$ cat config.mk
export PLATFORM = asap7
export DESIGN_NAME = display_scanner
export DESIGN_NICKNAME = d
export VERILOG_FILES = /design/src/rtl/display_pkg.sv /design/src/rtl/display_scanner_prescaler.sv /design/src/rtl/display_scanner.sv
export SDC_FILE = /design/constraint.sdc
export NUM_CORES = 1
export LEC_CHECK = 0
export BUFFER_PORTS_ARGS = -buffer_cell BUFx2_ASAP7_75t_R
export CAP_MARGIN = 0
export CELL_PAD_IN_SITES_DETAIL_PLACEMENT = 1
export CELL_PAD_IN_SITES_GLOBAL_PLACEMENT = 2
export CORE_MARGIN = 1
export CORE_UTILIZATION = 45
export CORNER = WC
export CTS_CLUSTER_SIZE = 30
export DETAILED_ROUTE_END_ITERATION = 6
export GPL_TIMING_DRIVEN = 0
export PLACE_DENSITY_LB_ADDON = 0.1
export SKIP_CTS_REPAIR_TIMING = 1
export SLEW_MARGIN = 20
export SYNTH_ARGS = -nofsm -noshare
export SYNTH_HDL_FRONTEND = slang
export SYNTH_SLANG_ARGS = --single-unit
$ cat constraint.sdc
# times in ps, capacitances in fF
create_clock -name clock -period 920 [get_ports clock]
set_clock_uncertainty 20 [all_clocks]
set_input_delay 46 -clock clock [delete_from_list [all_inputs] [get_ports clock]]
set_output_delay 46 -clock clock [all_outputs]
set_load 2 [all_outputs]
$ cat src/rtl/display_pkg.sv
// Shared constants and seven-segment encoding for the display scanner.
package display_pkg;

  localparam int          DIGIT_COUNT = 4;
  localparam int          INDEX_W     = $clog2(DIGIT_COUNT);
  localparam logic [3:0]  ANODE_OFF   = 4'hF;
  localparam logic [6:0]  SEG_OFF     = 7'h7F;

  // Active-low {g,f,e,d,c,b,a} pattern for a hex nibble.
  function automatic logic [6:0] hex_to_seg(input logic [3:0] nibble);
    logic [6:0] seg;
    case (nibble)
      4'h0:    seg = 7'h40;
      4'h1:    seg = 7'h79;
      4'h2:    seg = 7'h24;
      4'h3:    seg = 7'h30;
      4'h4:    seg = 7'h19;
      4'h5:    seg = 7'h12;
      4'h6:    seg = 7'h02;
      4'h7:    seg = 7'h78;
      4'h8:    seg = 7'h00;
      4'h9:    seg = 7'h10;
      4'hA:    seg = 7'h08;
      4'hB:    seg = 7'h03;
      4'hC:    seg = 7'h46;
      4'hD:    seg = 7'h21;
      4'hE:    seg = 7'h06;
      4'hF:    seg = 7'h0E;
      default: seg = SEG_OFF;
    endcase
    return seg;
  endfunction

endpackage

$ cat src/rtl/display_scanner_prescaler.sv
// Digit-slot prescaler: counts 0..REFRESH_DIVISOR-1 and flags the terminal count.
module refresh_prescaler #(
  parameter int REFRESH_DIVISOR = 100000
) (
  input  logic clock,
  input  logic reset_n,
  output logic slot_end
);

  localparam int             CNT_W    = $clog2(REFRESH_DIVISOR);
  localparam logic [CNT_W-1:0] TERMINAL = CNT_W'(REFRESH_DIVISOR - 1);

  logic [CNT_W-1:0] count_r;

  assign slot_end = (count_r == TERMINAL);

  // Free-running slot counter, wraps to zero after the terminal count.
  always_ff @(posedge clock or negedge reset_n) begin
    if (!reset_n) begin
      count_r <= '0;
    end else if (slot_end) begin
      count_r <= '0;
    end else begin
      count_r <= count_r + CNT_W'(1);
    end
  end

endmodule

$ cat src/rtl/display_scanner.sv
// Four-digit multiplexed seven-segment driver with frame-aligned word commit.
// Optional leading-zero blanking is enabled by defining DISPLAY_SCANNER_BLANK_EN.
module display_scanner
  import display_pkg::*;
#(
  parameter int REFRESH_DIVISOR = 100000
) (
  input  logic        clock,
  input  logic        reset_n,
  input  logic [15:0] data,
  input  logic        ready,
  output logic [3:0]  anode,
  output logic [6:0]  segment,
  output logic        frame_tick
);

  logic                   slot_end_s;
  logic                   wrap_s;
  logic [INDEX_W-1:0]     index_r;
  logic [15:0]            shadow_r;
  logic [15:0]            display_r;
  logic                   pending_r;
  logic                   wrap_d_r;
  logic [3:0]             nibble_s;
  logic [DIGIT_COUNT-1:0] blank_s;
  logic [3:0]             anode_next_s;
  logic [6:0]             segment_next_s;

  refresh_prescaler #(
    .REFRESH_DIVISOR(REFRESH_DIVISOR)
  ) u_prescaler (
    .clock    (clock),
    .reset_n  (reset_n),
    .slot_end (slot_end_s)
  );

  assign wrap_s = slot_end_s && (index_r == INDEX_W'(DIGIT_COUNT - 1));

  // Digit index advances once per slot.
  always_ff @(posedge clock or negedge reset_n) begin
    if (!reset_n) begin
      index_r <= '0;
    end else if (slot_end_s) begin
      index_r <= index_r + INDEX_W'(1);
    end else begin
      index_r <= index_r;
    end
  end

  // Shadow capture and frame-boundary commit; a word arriving on the wrap bypasses the shadow.
  always_ff @(posedge clock or negedge reset_n) begin
    if (!reset_n) begin
      shadow_r  <= 16'h0000;
      display_r <= 16'h0000;
      pending_r <= 1'b0;
    end else begin
      if (ready) begin
        shadow_r <= data;
      end else begin
        shadow_r <= shadow_r;
      end
      if (wrap_s) begin
        pending_r <= 1'b0;
        if (ready) begin
          display_r <= data;
        end else if (pending_r) begin
          display_r <= shadow_r;
        end else begin
          display_r <= display_r;
        end
      end else begin
        display_r <= display_r;
        pending_r <= ready ? 1'b1 : pending_r;
      end
    end
  end

  // Select the nibble for the current slot and decide whether it is blanked.
  always_comb begin
    nibble_s = 4'h0;
    blank_s  = '0;
    case (index_r)
      2'd0:    nibble_s = display_r[3:0];
      2'd1:    nibble_s = display_r[7:4];
      2'd2:    nibble_s = display_r[11:8];
      2'd3:    nibble_s = display_r[15:12];
      default: nibble_s = 4'h0;
    endcase
`ifdef DISPLAY_SCANNER_BLANK_EN
    blank_s[3] = (display_r[15:12] == 4'h0);
    blank_s[2] = blank_s[3] && (display_r[11:8] == 4'h0);
    blank_s[1] = blank_s[2] && (display_r[7:4] == 4'h0);
    blank_s[0] = 1'b0;
`else
    blank_s = '0;
`endif
    if (blank_s[index_r]) begin
      anode_next_s   = ANODE_OFF;
      segment_next_s = SEG_OFF;
    end else begin
      anode_next_s   = ANODE_OFF & ~(4'b0001 << index_r);
      segment_next_s = hex_to_seg(nibble_s);
    end
  end

  // Registered pad drivers; frame_tick is delayed to line up with the index-0 anode.
  always_ff @(posedge clock or negedge reset_n) begin
    if (!reset_n) begin
      anode      <= ANODE_OFF;
      segment    <= SEG_OFF;
      wrap_d_r   <= 1'b0;
      frame_tick <= 1'b0;
    end else begin
      anode      <= anode_next_s;
      segment    <= segment_next_s;
      wrap_d_r   <= wrap_s;
      frame_tick <= wrap_d_r;
    end
  end

endmodule

== Yosys cells after proc, flatten, opt, wreduce, memory -nomap -nowiden ==
Memories as Yosys holds them, arrays and structs flattened. A register that Yosys moved wholly into a read port is not among the register bits.
Cells that the tools add are included.
Storage, ports and cells
  word-level logic and storage cells: 33
  memories: 1
  flip-flop bits (word level): 58
  input bits: 19
  ROM bits: 112
  output and inout port bits: 12
Operators by class
  reduce and logical (&&, ||, !) cells: 6
  $lt $le $gt $ge: 1
  shift-type cells: 1
  mux-type cells: 9
  bitwise operators: 1
  eq/ne operators: 4
  add/sub/neg operators: 2
Memories
  (no name shown): depth 16, width 7, read ports 1, clocked after Yosys merged registers in 1, write ports 0, RTL line display_pkg.sv:12  | case (nibble)
Operators with widths (number)
  16-bit 2-to-1 mux: 2
  17-bit by 1-bit adder with 17-bit output, second input constant: 1
  17-bit == test, second input constant: 1
  17-bit 2-to-1 mux: 1
  4-bit case mux with 4 select lines: 1
  2-bit == test, second input constant: 2
  4-bit 2-to-1 mux: 1
  4-bit inverter: 1
  2-bit nonzero test: 2
  1-bit by 2-bit left shift with 4-bit output, first input constant: 1
  2-bit by 3-bit less-than comparator with 1-bit output, second input constant: 1
  1-bit 2-to-1 mux: 3
  2-bit by 1-bit adder with 2-bit output, second input constant: 1
  1-bit binary-select mux with 2-bit select: 1
  2-bit by 1-bit == test with 1-bit output, second input constant: 1
  2-bit zero test: 1
  2-bit AND reduction: 1
  1-bit logical AND: 1
  1-bit zero test: 1

== Logic depth before layout (Yosys ltp) ==
Gate-level depths: netlist of run 1.
  depth in word-level cells: 3
  mapped depth: 9
  mapped depth without buffers: 5

== Cells and area by module ==
A second synthesis of run 1 with hierarchy kept.
Second synthesis, totals
  cell total of the unflattened synthesis: 280
  area, all modules: 44.921 µm²
By module, submodules not included
  display_scanner: seq. area each 18.196 µm², cells an instance 208, area each 32.659 µm², instances 1
  refresh_prescaler: seq. area each 6.444 µm², cells an instance 72, area each 12.262 µm², instances 1

== Least setup slack after synthesis of run 1 ==
No wires, ideal clock.
  path type: reg-to-reg
  from: register u_prescaler.count_r[0]
  to: register u_prescaler.count_r[16]
  arrival time: 446.0 ps
  data required time: 866.4 ps
  path buffers: 1
  period minus slack after synthesis: 499.6 ps
  library setup time: 33.6 ps
  cell stages (with the launch flop): 7
  setup slack: 420.4 ps
  cell sequence: DFFASRHQNx1 OR5x1 BUFx6f OR3x1 OR5x1 XOR2x2 AND2x4
On the way
  longest elaborated chain between the ends: 2
  elaborated cells between the ends (all ways): 3
  classes of those cells: add/sub (1); eq/ne (1); mux (1)
RTL lines
  from (decl): RTL line display_scanner_prescaler.sv:13  | logic [CNT_W-1:0] count_r;
  from (signal assigned): RTL line display_scanner_prescaler.sv:24  | count_r <= count_r + CNT_W'(1);
  17-bit by 1-bit adder with 17-bit output or 17-bit == test (tied branches): RTL line display_scanner_prescaler.sv:24, display_scanner_prescaler.sv:15
  17-bit 2-to-1 mux *: RTL line display_scanner_prescaler.sv:21  | end else if (slot_end) begin
Mark *: on every way between the ends. The rest lies on a longest branch, timed or not.
A chain may end at the register's enable or synchronous reset.

== Worst setup path in the final report of run 1 ==
Ends and elaborated chain as after synthesis.

==> impl_metrics.yaml, run 1 <==
run_status:
  run_status: "completed"
timing:
  final_period_minus_worst_setup_slack_ps: 527.3
  unrepaired_setup_endpoints_after_global_routing: "false"
  finalMaxSlewViolations: 0
  layout_worst_path_cycle_share: 0.5731
  hold_viol: 0
  slew-limit-headroom: 0.6324
  setup-tns-final_ps: 0
  maxClockFrequency_mhz: 1897
  report.final.setup_viol: 0
  worstMarginPinSlew_ps: 117.6
pwr:
  pwr_density_cell_nw_per_um2: 1957
  netSwitchingPower_w: 0.00003411
  swShare: 0.3055
  power.share.sequential: 0.476
  internal_power_w: 0.00007698
  power_leakage_nw: 554.6
  combinationalPowerShare: 0.174
  power.share.clock: 0.350
  total_power_w: 0.0001116
  vdd_drop_max_mv: 0.5838
worst_setup_path:
  worst-setup-path-type: "reg2reg"
  crit_path_start: "u_prescaler.count_r[0]$_DFF_PN0_"
  worstRegToRegCells: 6
  critical_path_required_ps: 967
  critical_path.cell_chain: "OR5x1 -> BUFx6f -> OR3x1 -> OR5x1 -> XOR2x2 -> AND2x4"
  critical_path.startpoint_type: "register"
  rrSetupSlack_ps: 393
  worst_path_largest_cell_delay_ps: 127
  worstPathMaxFanout: 9
  cp_slowest_cell: "DFFASRHQNx1"
  timing.critical_path.mode_cell: "OR5x1"
  critPathArrivalTime_ps: 574
  worstReg2RegStart: "u_prescaler.count_r[0]$_DFF_PN0_"
  crit-reg2reg-capture: "u_prescaler.count_r[16]$_DFF_PN0_"
  endpoint_kind: "register"
die:
  design.portCount: 31
  placeableCoreArea_um2: 96.05
  core.rowCount: 36
  die_width_um: 11.92
  initial_utilization: 0.4607
  dieArea_um2: 142.0
  floorplan.die.height_um: 11.92
place:
  place_hpwl_um: 539.4
  finalWeightedCongestion: 0.5073
  numPortBuffers: 30
route:
  post_drt_wl_per_cell_um: 1.501
  route.vias.total: 2867
  drc: 0
  detail-route-antenna-nets: 0
  drt-vias-per-instance: 5.633
  drtIter0Drc: 127
  tritonroute_pass_1_iters: 4
  finalWirelength_um: 764
hold_path:
  hold_start: "data[5]"
  worstHoldPathCells: 4
  worst_hold_path.endpoint: "shadow_r[5]$_DFFE_PN0P_"
  timing.hold.worst.class: "in2reg"
global_route:
  grt_max_degree: 28
  grt_remaining_overflow: 0
  tot_gr_track_use: 0.06891
  grt_pass1_vias: 2729
  grt_pass1_wl_mm: 1.239
synth:
  netlist_instances: 275
  synthDominantCellAreaShare: 0.5568
  post_synth_top_flop: "DFFASRHQNx1"
  ys_top_cells_by_area: "DFFASRHQNx1 (56%), NAND2x1 (6.3%), OA21x2 (4.4%)"
  synth_seq_area_share: 0.5568
  synth.avg_cell_area_um2: 0.1609
  synth_warnings: 1
  synth_area_leader_cell: "DFFASRHQNx1"
  synth.distinct_cells: 28
  postSynthRegisterBits: 65
  synth.cell_area_um2: 44.25
  async_flop_share: 1.000
clock_tree:
  ctsLongestPathBuffers: 2
  cts.sink_count: 65
  clk_pin_slew_ps: 55
  cts-htree-levels: 3
  cts_buffers: 9
  cts_tree: "built"
  worstSkewPairLatency_ps: 96
  root_buffer: "BUFx2"
finish:
  finish.net_count: 451
  syn2layout_area_growth_pct: 28.93
  layout-drive-gt1-share: 0.3867
  insertedDiodeCount: 0
  n_fill_cell: 694
flow_run:
  number_of_maximum_capacitance_constraint_violations: 0
[cells in the mapped netlist, types with 3 or more instances]
library cell	instances
AND2x2	7
AND3x1	8
AND4x1	7
AO21x1	17
BUFx2	8
BUFx6f	5
DFFASRHQNx1	65
INVx1	28
NAND2x1	32
NOR2x1	20
OA211x2	8
OA21x2	19
OAI21x1	6
OR2x2	8
OR3x1	7
OR4x1	7
OR5x1	3
XNOR2x2	4
XOR2x2	7
[power groups by stage]
stage               registers, W  logic [W]  clock network [W]
CTS                    0.0000532  0.0000160          0.0000399
floorplan              0.0000544  0.0000111                  0
global route           0.0000533  0.0000206          0.0000424
global placement       0.0000547  0.0000151                  0
detailed placement     0.0000547  0.0000160                  0
finish                 0.0000531  0.0000194          0.0000391
[metal layers]
metal	GRT usage	up-vias	wire, µm	share of wire
M3	0.1331	92	387	0.51
M6	0	0	0	0
M4	0.02371	23	44	0.058
M5	0.03145	0	26	0.034
M2	0.1523	1600	305	0.40
M7	0	-	0	0
M1	-	1152	-	-
[worst max-delay path: cells and delay by family (launching register included)]
| family | cells | cell delay (ps) |
|---|---|---|
| buf+inv | 1 | 37 |
| xor+xnor | 1 | 57 |
| flops | 1 | 127 |
| simple gates | 4 | 256 |
[registers in the layout, indices dropped and copies added (netlist names)]
signal               count
u_prescaler.count_r     17
display_r               16
shadow_r                16
segment                  7
anode                    4
index_r                  2
frame_tick               1
pending_r                1
wrap_d_r                 1
[cell type report]
cell class                 instances  area [µm²]  share of cell area
sequential                        65       24.64              0.4319
multi-input combinational        166       16.68              0.2924
timing repair buffer              82       6.503              0.1140
tie                               65       2.843             0.04983
tap                               72       2.100             0.03680
buffer                            15       1.662             0.02913
inverter                          28       1.225             0.02147
clock buffer                      12       1.079             0.01891
clock inverter                     4      0.3208            0.005622
[placed cells by master, fill, tap and decap left out, drive strengths merged, types with 4 or more instances in the layout]
master,instances
OR4,7
OAI21,6
XNOR2,4
AND2,8
AO21,17
AND3,8
OR2,8
AND4,7
OA21,19
TIEHI,65
OA211,8
NAND2,32
XOR2,7
DFFASRHQN,65
BUF,109
INV,32
OR3,7
NOR2,20
[stage by stage]
stage	hold slack, ps	std cells	area [µm²]	util	setup slack, ps
2_1_floorplan	-16.84	339	47.05	-	420.4
3_3_place_gp	48.62	441	51.34	0.5345	407.7
3_5_place_dp	40.89	443	52.01	0.5414	403.6
4_1_cts	-77.16	459	53.41	0.5560	391.3
5_1_grt	-0.2178	509	57.05	0.5940	378.1
6_report	8.551	509	57.05	0.5940	392.7
[worst max-delay path by stage]
stage / to / slack (ps) / cells past startpoint
6_report: u_prescaler.count_r[16]$_DFF_PN0_ / 393 / 6
5_1_grt: u_prescaler.count_r[16]$_DFF_PN0_ / 378 / 6
4_1_cts: u_prescaler.count_r[16]$_DFF_PN0_ / 391 / 6
3_5_place_dp: u_prescaler.count_r[16]$_DFF_PN0_ / 404 / 6
3_3_place_gp: u_prescaler.count_r[16]$_DFF_PN0_ / 408 / 6
2_1_floorplan: u_prescaler.count_r[16]$_DFF_PN0_ / 420 / 6
[kinds of logic after synthesis]
group	after synthesis	synth area share
other	1	0.0009885
buffers and inverters	43	0.06524
adders and majority gates	1	0.002965
DFF	65	0.5568
AOI/OAI and AO/OA	54	0.1285
and+or+nand+nor	100	0.2056
xor gates and xnor gates	11	0.03987
No activity file was read; power rests on OpenSTA's default activity.
==> inputs of run 2 (changes only) <==
CORE_UTILIZATION = 38   (was 45)
clock period = 440 ps   (was 920 ps; I/O delays follow)
==> run 2 against run 1 <==
Effect of this change:
- non-clock buffer count is 33 higher
- critical path type unchanged
- first-iteration DRC count is 46% lower
- total power is 120% higher
- sequential power is 110% higher
- the flow now finishes with violations (negative setup slack)
- routed wire length is 3.1% higher
- worst setup slack worse by 420 ps
==> impl_metrics.yaml, run 2 (synthesis results as in run 1) <==
pwr:
  pwr_density_cell_nw_per_um2: 3962
  power_leakage_nw: 653.3
  total_power_w: 0.0002438
  vdd_drop_max_mv: 1.662
timing:
  final_period_minus_worst_setup_slack_ps: 471.9
  hold_viol: 0
  slew-limit-headroom: 0.6582
  maxClockFrequency_mhz: 2119
  worstMarginPinSlew_ps: 109.4
  post-route-worst-setup-slack_ps: -31.87
  report.final.setup_viol: 24
  layout_worst_path_cycle_share: 1.072
  unrepaired_setup_endpoints_after_global_routing: "true"
  finalMaxSlewViolations: 0
run_status:
  run_status: "complete, but fails checks"
  failed_checks: "negative setup slack"
die:
  dieArea_um2: 163.6
  placeableCoreArea_um2: 113.2
  initial_utilization: 0.3911
  die_width_um: 12.79
  floorplan.die.height_um: 12.79
  design.portCount: 31
  core.rowCount: 39
global_route:
  grt_pass1_vias: 2616
  grt_remaining_overflow: 0
  grt_max_degree: 29
  tot_gr_track_use: 0.05762
  grt_pass1_wl_mm: 1.216
worst_setup_path:
  critical_path.startpoint_type: "register"
  worstReg2RegStart: "u_prescaler.count_r[4]$_DFF_PN0_"
  setup.worst_path.end: "u_prescaler.count_r[16]$_DFF_PN0_"
  endpoint_kind: "register"
  worstPathMaxFanout: 4
  worstRegToRegCells: 6
  worst-setup-path-type: "reg2reg"
  crit-reg2reg-capture: "u_prescaler.count_r[16]$_DFF_PN0_"
  critPathArrivalTime_ps: 511
  rrSetupSlack_ps: -32
  critical_path_required_ps: 479
  crit_path_start: "u_prescaler.count_r[4]$_DFF_PN0_"
flow_run:
  number_of_maximum_capacitance_constraint_violations: 0
clock_tree:
  ctsLongestPathBuffers: 2
  cts-htree-levels: 3
  cts_buffers: 9
  root_buffer: "BUFx4"
  clk_pin_slew_ps: 31
  worstSkewPairLatency_ps: 89
  cts.sink_count: 65
  cts_tree: "built"
finish:
  syn2layout_area_growth_pct: 39.05
  flip_flop_count_of_the_largest_register_after_layout: 17
  top_regs: "u_prescaler.count_r (17), display_r (16), shadow_r (16)"
  stdcell_count: 545
  mostFrequentLayoutCell: "BUFx2"
  insertedDiodeCount: 0
  finish.net_count: 484
  final_cell_mix: "BUFx2 (110), DFFASRHQNx1 (65), TIEHIx1 (65)"
  utilization: 0.5437
  layout-drive-gt1-share: 0.4625
  final_cell_area_um2: 61.53
  registers.top_by_ff_count: "u_prescaler.count_r"
route:
  drt-vias-per-instance: 5.501
  wl_m4_um: 34
  drc: 0
  tritonroute_pass_1_iters: 4
  drtIter0Drc: 68
  detail-route-antenna-nets: 0
  route.vias.total: 2998
  finalWirelength_um: 788
  m2_length_um: 333
  routed-wl-m3_um: 396
  post_drt_wl_per_cell_um: 1.446
place:
  number_of_cells_in_the_design_after_placement: 449
  numPortBuffers: 30
  finalWeightedCongestion: 0.5060
  place_hpwl_um: 545.1
  placement.cell_area_um2: 53.11
hold_path:
  timing.hold.worst.class: "in2async"
-- run 2: cell type report --
type                    count  area (µm²)
well taps                  78       2.274
multi-input cells         166       17.76
inverters                  28       1.225
clock buffers              13       1.443
tie cells                  65       2.843
repair buffers            118       9.696
flip-flops and latches     65       24.64
fillers                   792       51.63
plain buffers              12       1.648
-- run 2: power by group --
part           switching, W  leakage (nW)  internal (W)
logic             0.0000194           476     0.0000226
registers        0.00000412           153      0.000108
clock network     0.0000435          24.3     0.0000455
-- run 2: worst min-delay path by stage --
stage                     startpoint                       to  cells after the start
after floorplan              reset_n       anode[0]$_DFF_PN1_                      0
after global placement       data[9]  shadow_r[9]$_DFFE_PN0P_                      2
after detailed placement     reset_n  shadow_r[8]$_DFFE_PN0P_                      1
after CTS                    reset_n  shadow_r[8]$_DFFE_PN0P_                      1
after global routing         reset_n  shadow_r[8]$_DFFE_PN0P_                      5
final                        reset_n  shadow_r[8]$_DFFE_PN0P_                      5
-- run 2: routing by layer --
layer,vias to the layer above,share of wire,track usage
M5,0,0.030,0.02709
M7,-,0,0
M2,1693,0.42,0.1331
M4,20,0.043,0.01846
M1,1215,-,-
M3,70,0.50,0.1070
M6,0,0,0
-- run 2: through the flow --
step	setup TNS [ps]	setup WS, ps	hold WS (ps)
global placement	-915.3	-59.63	41.41
CTS	-1122	-68.80	-85.22
floorplan	-481.9	-43.44	-40.84
detailed placement	-971.9	-63.31	15.75
global route	-787.2	-42.76	16.70
finish	-507.6	-31.87	17.86
-- run 2: worst max-delay path, stage by stage (launching register included) --
cell         delay, ps
DFFASRHQNx1        102
OR5x1               85
BUFx6f              34
OR3x1               49
OR5x1               71
XOR2x2              55
AND2x4              26
==> inputs of run 3 (changes only) <==
SYNTH_HIERARCHICAL = 1   (was not set)
SYNTH_MINIMUM_KEEP_SIZE = 0   (was not set)
==> run 3 against run 2 <==
Effect of this change:
- worst setup slack worse by 76 ps
- non-clock buffer count down 11
- critical path type unchanged
- cell count down 0.92%
- hold slack worse by 17 ps
- area after synthesis up 1.5%
- critical path depth up 4
- flip-flop and latch count unchanged
- total power up 5.7%
- critical endpoint is now display_r[10]$_DFFE_PN0P_
- die area up 1.3%
- the run still ends with negative setup slack unresolved
- first-iteration DRC count down 7.4%
- utilization down 0.71 points
==> impl_metrics.yaml, run 3 <==
run_status:
  run_status: "complete, but fails checks"
  failed_checks: "negative setup slack"
global_route:
  grt_remaining_overflow: 0
  grt_pass1_wl_mm: 1.193
  tot_gr_track_use: 0.05650
  grt_pass1_vias: 2536
  grt_max_degree: 31
finish:
  finish.net_count: 478
  mostFrequentLayoutCell: "BUFx2"
  top_regs: "u_prescaler/count_r (17), display_r (16), shadow_r (16)"
  layout-drive-gt1-share: 0.4545
  insertedDiodeCount: 0
  final_cell_mix: "BUFx2 (102), DFFASRHQNx1 (65), TIEHIx1 (65)"
  stdcell_count: 540
  syn2layout_area_growth_pct: 35.86
  registers.top_by_ff_count: "u_prescaler/count_r"
  utilization: 0.5367
  n_fill_cell: 791
  flip_flop_count_of_the_largest_register_after_layout: 17
  final_cell_area_um2: 61.03
timing:
  hold_viol: 0
  hold_ws_ps: 0.5728
  worstMarginPinSlew_ps: 122.4
  slew-limit-headroom: 0.6174
  post-route-worst-setup-slack_ps: -107.9
  report.final.setup_viol: 23
  layout_worst_path_cycle_share: 1.245
  final_period_minus_worst_setup_slack_ps: 547.9
  unrepaired_setup_endpoints_after_global_routing: "true"
  maxClockFrequency_mhz: 1825
  finalMaxSlewViolations: 0
worst_setup_path:
  endpoint_kind: "register"
  worst_path_largest_cell_delay_ps: 112
  worst_path_dominant_cell_family: "simple AND/OR/NAND/NOR gates"
  worst-setup-path-type: "reg2reg"
  critical_path_buf_inv_count: 4
  critical_path.cell_chain: "OR5x1 -> BUFx6f -> INVx3 -> AND3x4 -> INVx2 -> OR3x1 -> AO21x2 -> BUFx6f -> NAND2x1 -> OA21x2"
  cp_slowest_cell: "DFFASRHQNx1"
  critical_path_required_ps: 481
  critPathArrivalTime_ps: 589
  timing.critical_path.mode_cell: "BUFx6f"
  critical_path.startpoint_type: "register"
  worstPathMaxFanout: 8
die:
  floorplan.die.height_um: 12.87
  placeableCoreArea_um2: 113.7
  dieArea_um2: 165.7
  design.portCount: 31
  die_width_um: 12.87
  initial_utilization: 0.3950
  core.rowCount: 39
synth:
  async_flop_share: 1.000
  netlist_instances: 280
  ys_top_cells_by_area: "DFFASRHQNx1 (55%), NAND2x1 (5.6%), OA21x2 (4.1%)"
  synth_area_leader_cell: "DFFASRHQNx1"
  post_synth_top_flop: "DFFASRHQNx1"
  synth_warnings: 33
  synth.distinct_cells: 32
  synth.avg_cell_area_um2: 0.1604
  postSynthRegisterBits: 65
  synth.cell_area_um2: 44.92
  synth_seq_area_share: 0.5485
  yosys.cell_count.top_type: "DFFASRHQNx1"
  synthDominantCellAreaShare: 0.5485
  netlist_top_cells_count: "DFFASRHQNx1 (65), INVx1 (29), NAND2x1 (29)"
route:
  drtIter0Drc: 63
  drt-vias-per-instance: 5.565
  finalWirelength_um: 819
  detail-route-antenna-nets: 0
  m2_length_um: 340
  post_drt_wl_per_cell_um: 1.517
  tritonroute_pass_1_iters: 3
  routed-wl-m3_um: 408
  wl_m4_um: 54
  drc: 0
  route.vias.total: 3005
pwr:
  netSwitchingPower_w: 0.00006942
  swShare: 0.2695
  internal_power_w: 0.0001876
  power.share.clock: 0.403
  pwr_density_cell_nw_per_um2: 4221
  power_leakage_nw: 635.5
  combinationalPowerShare: 0.162
  vdd_drop_max_mv: 2.063
  power.share.sequential: 0.435
clock_tree:
  cts.sink_count: 65
  cts_buffers: 9
  worstSkewPairLatency_ps: 89
  clk_pin_slew_ps: 32
  cts_tree: "built"
  cts-htree-levels: 3
  ctsLongestPathBuffers: 2
  root_buffer: "BUFx4"
hold_path:
  timing.hold.worst.class: "in2reg"
place:
  numPortBuffers: 30
  finalWeightedCongestion: 0.5315
  place_hpwl_um: 540.4
  placement.cell_area_um2: 52.95
  number_of_cells_in_the_design_after_placement: 453
flow_run:
  number_of_maximum_capacitance_constraint_violations: 0
-- run 3: path summary, 6_finish.rpt --
| path | start | to | slack (ps) | depth (start not counted) |
|---|---|---|---|---|
| max | u_prescaler/count_r[0]$_DFF_PN0_ | display_r[10]$_DFFE_PN0P_ | -108 | 10 |
| min | ready | pending_r$_DFFE_PN0P_ | 0.6 | 4 |
| max reg2reg | u_prescaler/count_r[0]$_DFF_PN0_ | display_r[10]$_DFFE_PN0P_ | -108 | 10 |
| min reg2reg | wrap_d_r$_DFF_PN0_ | frame_tick$_DFF_PN0_ | 47 | 1 |
| max in group asynchronous | reset_n | segment[6]$_DFF_PN1_ | 251 | 6 |
| min in group asynchronous | reset_n | u_prescaler/count_r[4]$_DFF_PN0_ | 22 | 5 |
-- run 3: power groups by stage --
stage                     Combinational [W]  Clock, W  Sequential (W)
final                             0.0000417  0.000104        0.000112
after global routing              0.0000445  0.000110        0.000112
after CTS                         0.0000337  0.000106        0.000112
after detailed placement          0.0000336         0        0.000114
after global placement            0.0000318         0        0.000114
after floorplan                   0.0000233         0        0.000114
-- run 3: metrics by stage --
stage / total power, W / setup slack, ps / setup TNS [ps]
floorplan: 0.0001373 / -96.85 / -1518
global placement: 0.0001463 / -121.8 / -1974
detailed placement: 0.0001479 / -126.4 / -2035
CTS: 0.0002511 / -132.4 / -2167
global route: 0.0002668 / -120.2 / -2076
finish: 0.0002576 / -107.9 / -1817
-- run 3: routing by layer --
metal  vias to the layer above  share of wire  GRT usage
M1                        1210              -          -
M2                        1687           0.42     0.1300
M3                          90           0.50     0.1060
M4                          18          0.066    0.02441
M5                           0          0.020    0.01896
M6                           0              0          0
M7                           -              0          0
-- run 3: cells by family (layout without fill, tap and decap cells) --
group,count (synthesis),in the layout,synth area share
DFF,65,65,0.5485
other,2,65,0.001947
adders and majority gates,1,1,0.002921
and+or+nand+nor,96,96,0.1954
AOI/OAI and AO/OA,60,60,0.1428
buffers and inverters,44,163,0.06524
xor gates and xnor gates,12,12,0.04317
-- run 3: tightest hold or removal path: stages --
cell and delay, ps:
BUFx2 23, BUFx2 29, INVx1 38, AOI21x1 22
-- run 3: area by class of cell --
class	instances	area [µm²]	share of cell area
tap	78	2.274	0.03727
clock inverter	1	0.07290	0.001194
tie	65	2.843	0.04658
timing repair buffer	106	8.515	0.1395
sequential	65	24.64	0.4037
multi-input combinational	169	17.96	0.2943
buffer	13	1.648	0.02699
inverter	30	1.371	0.02246
clock buffer	13	1.706	0.02795
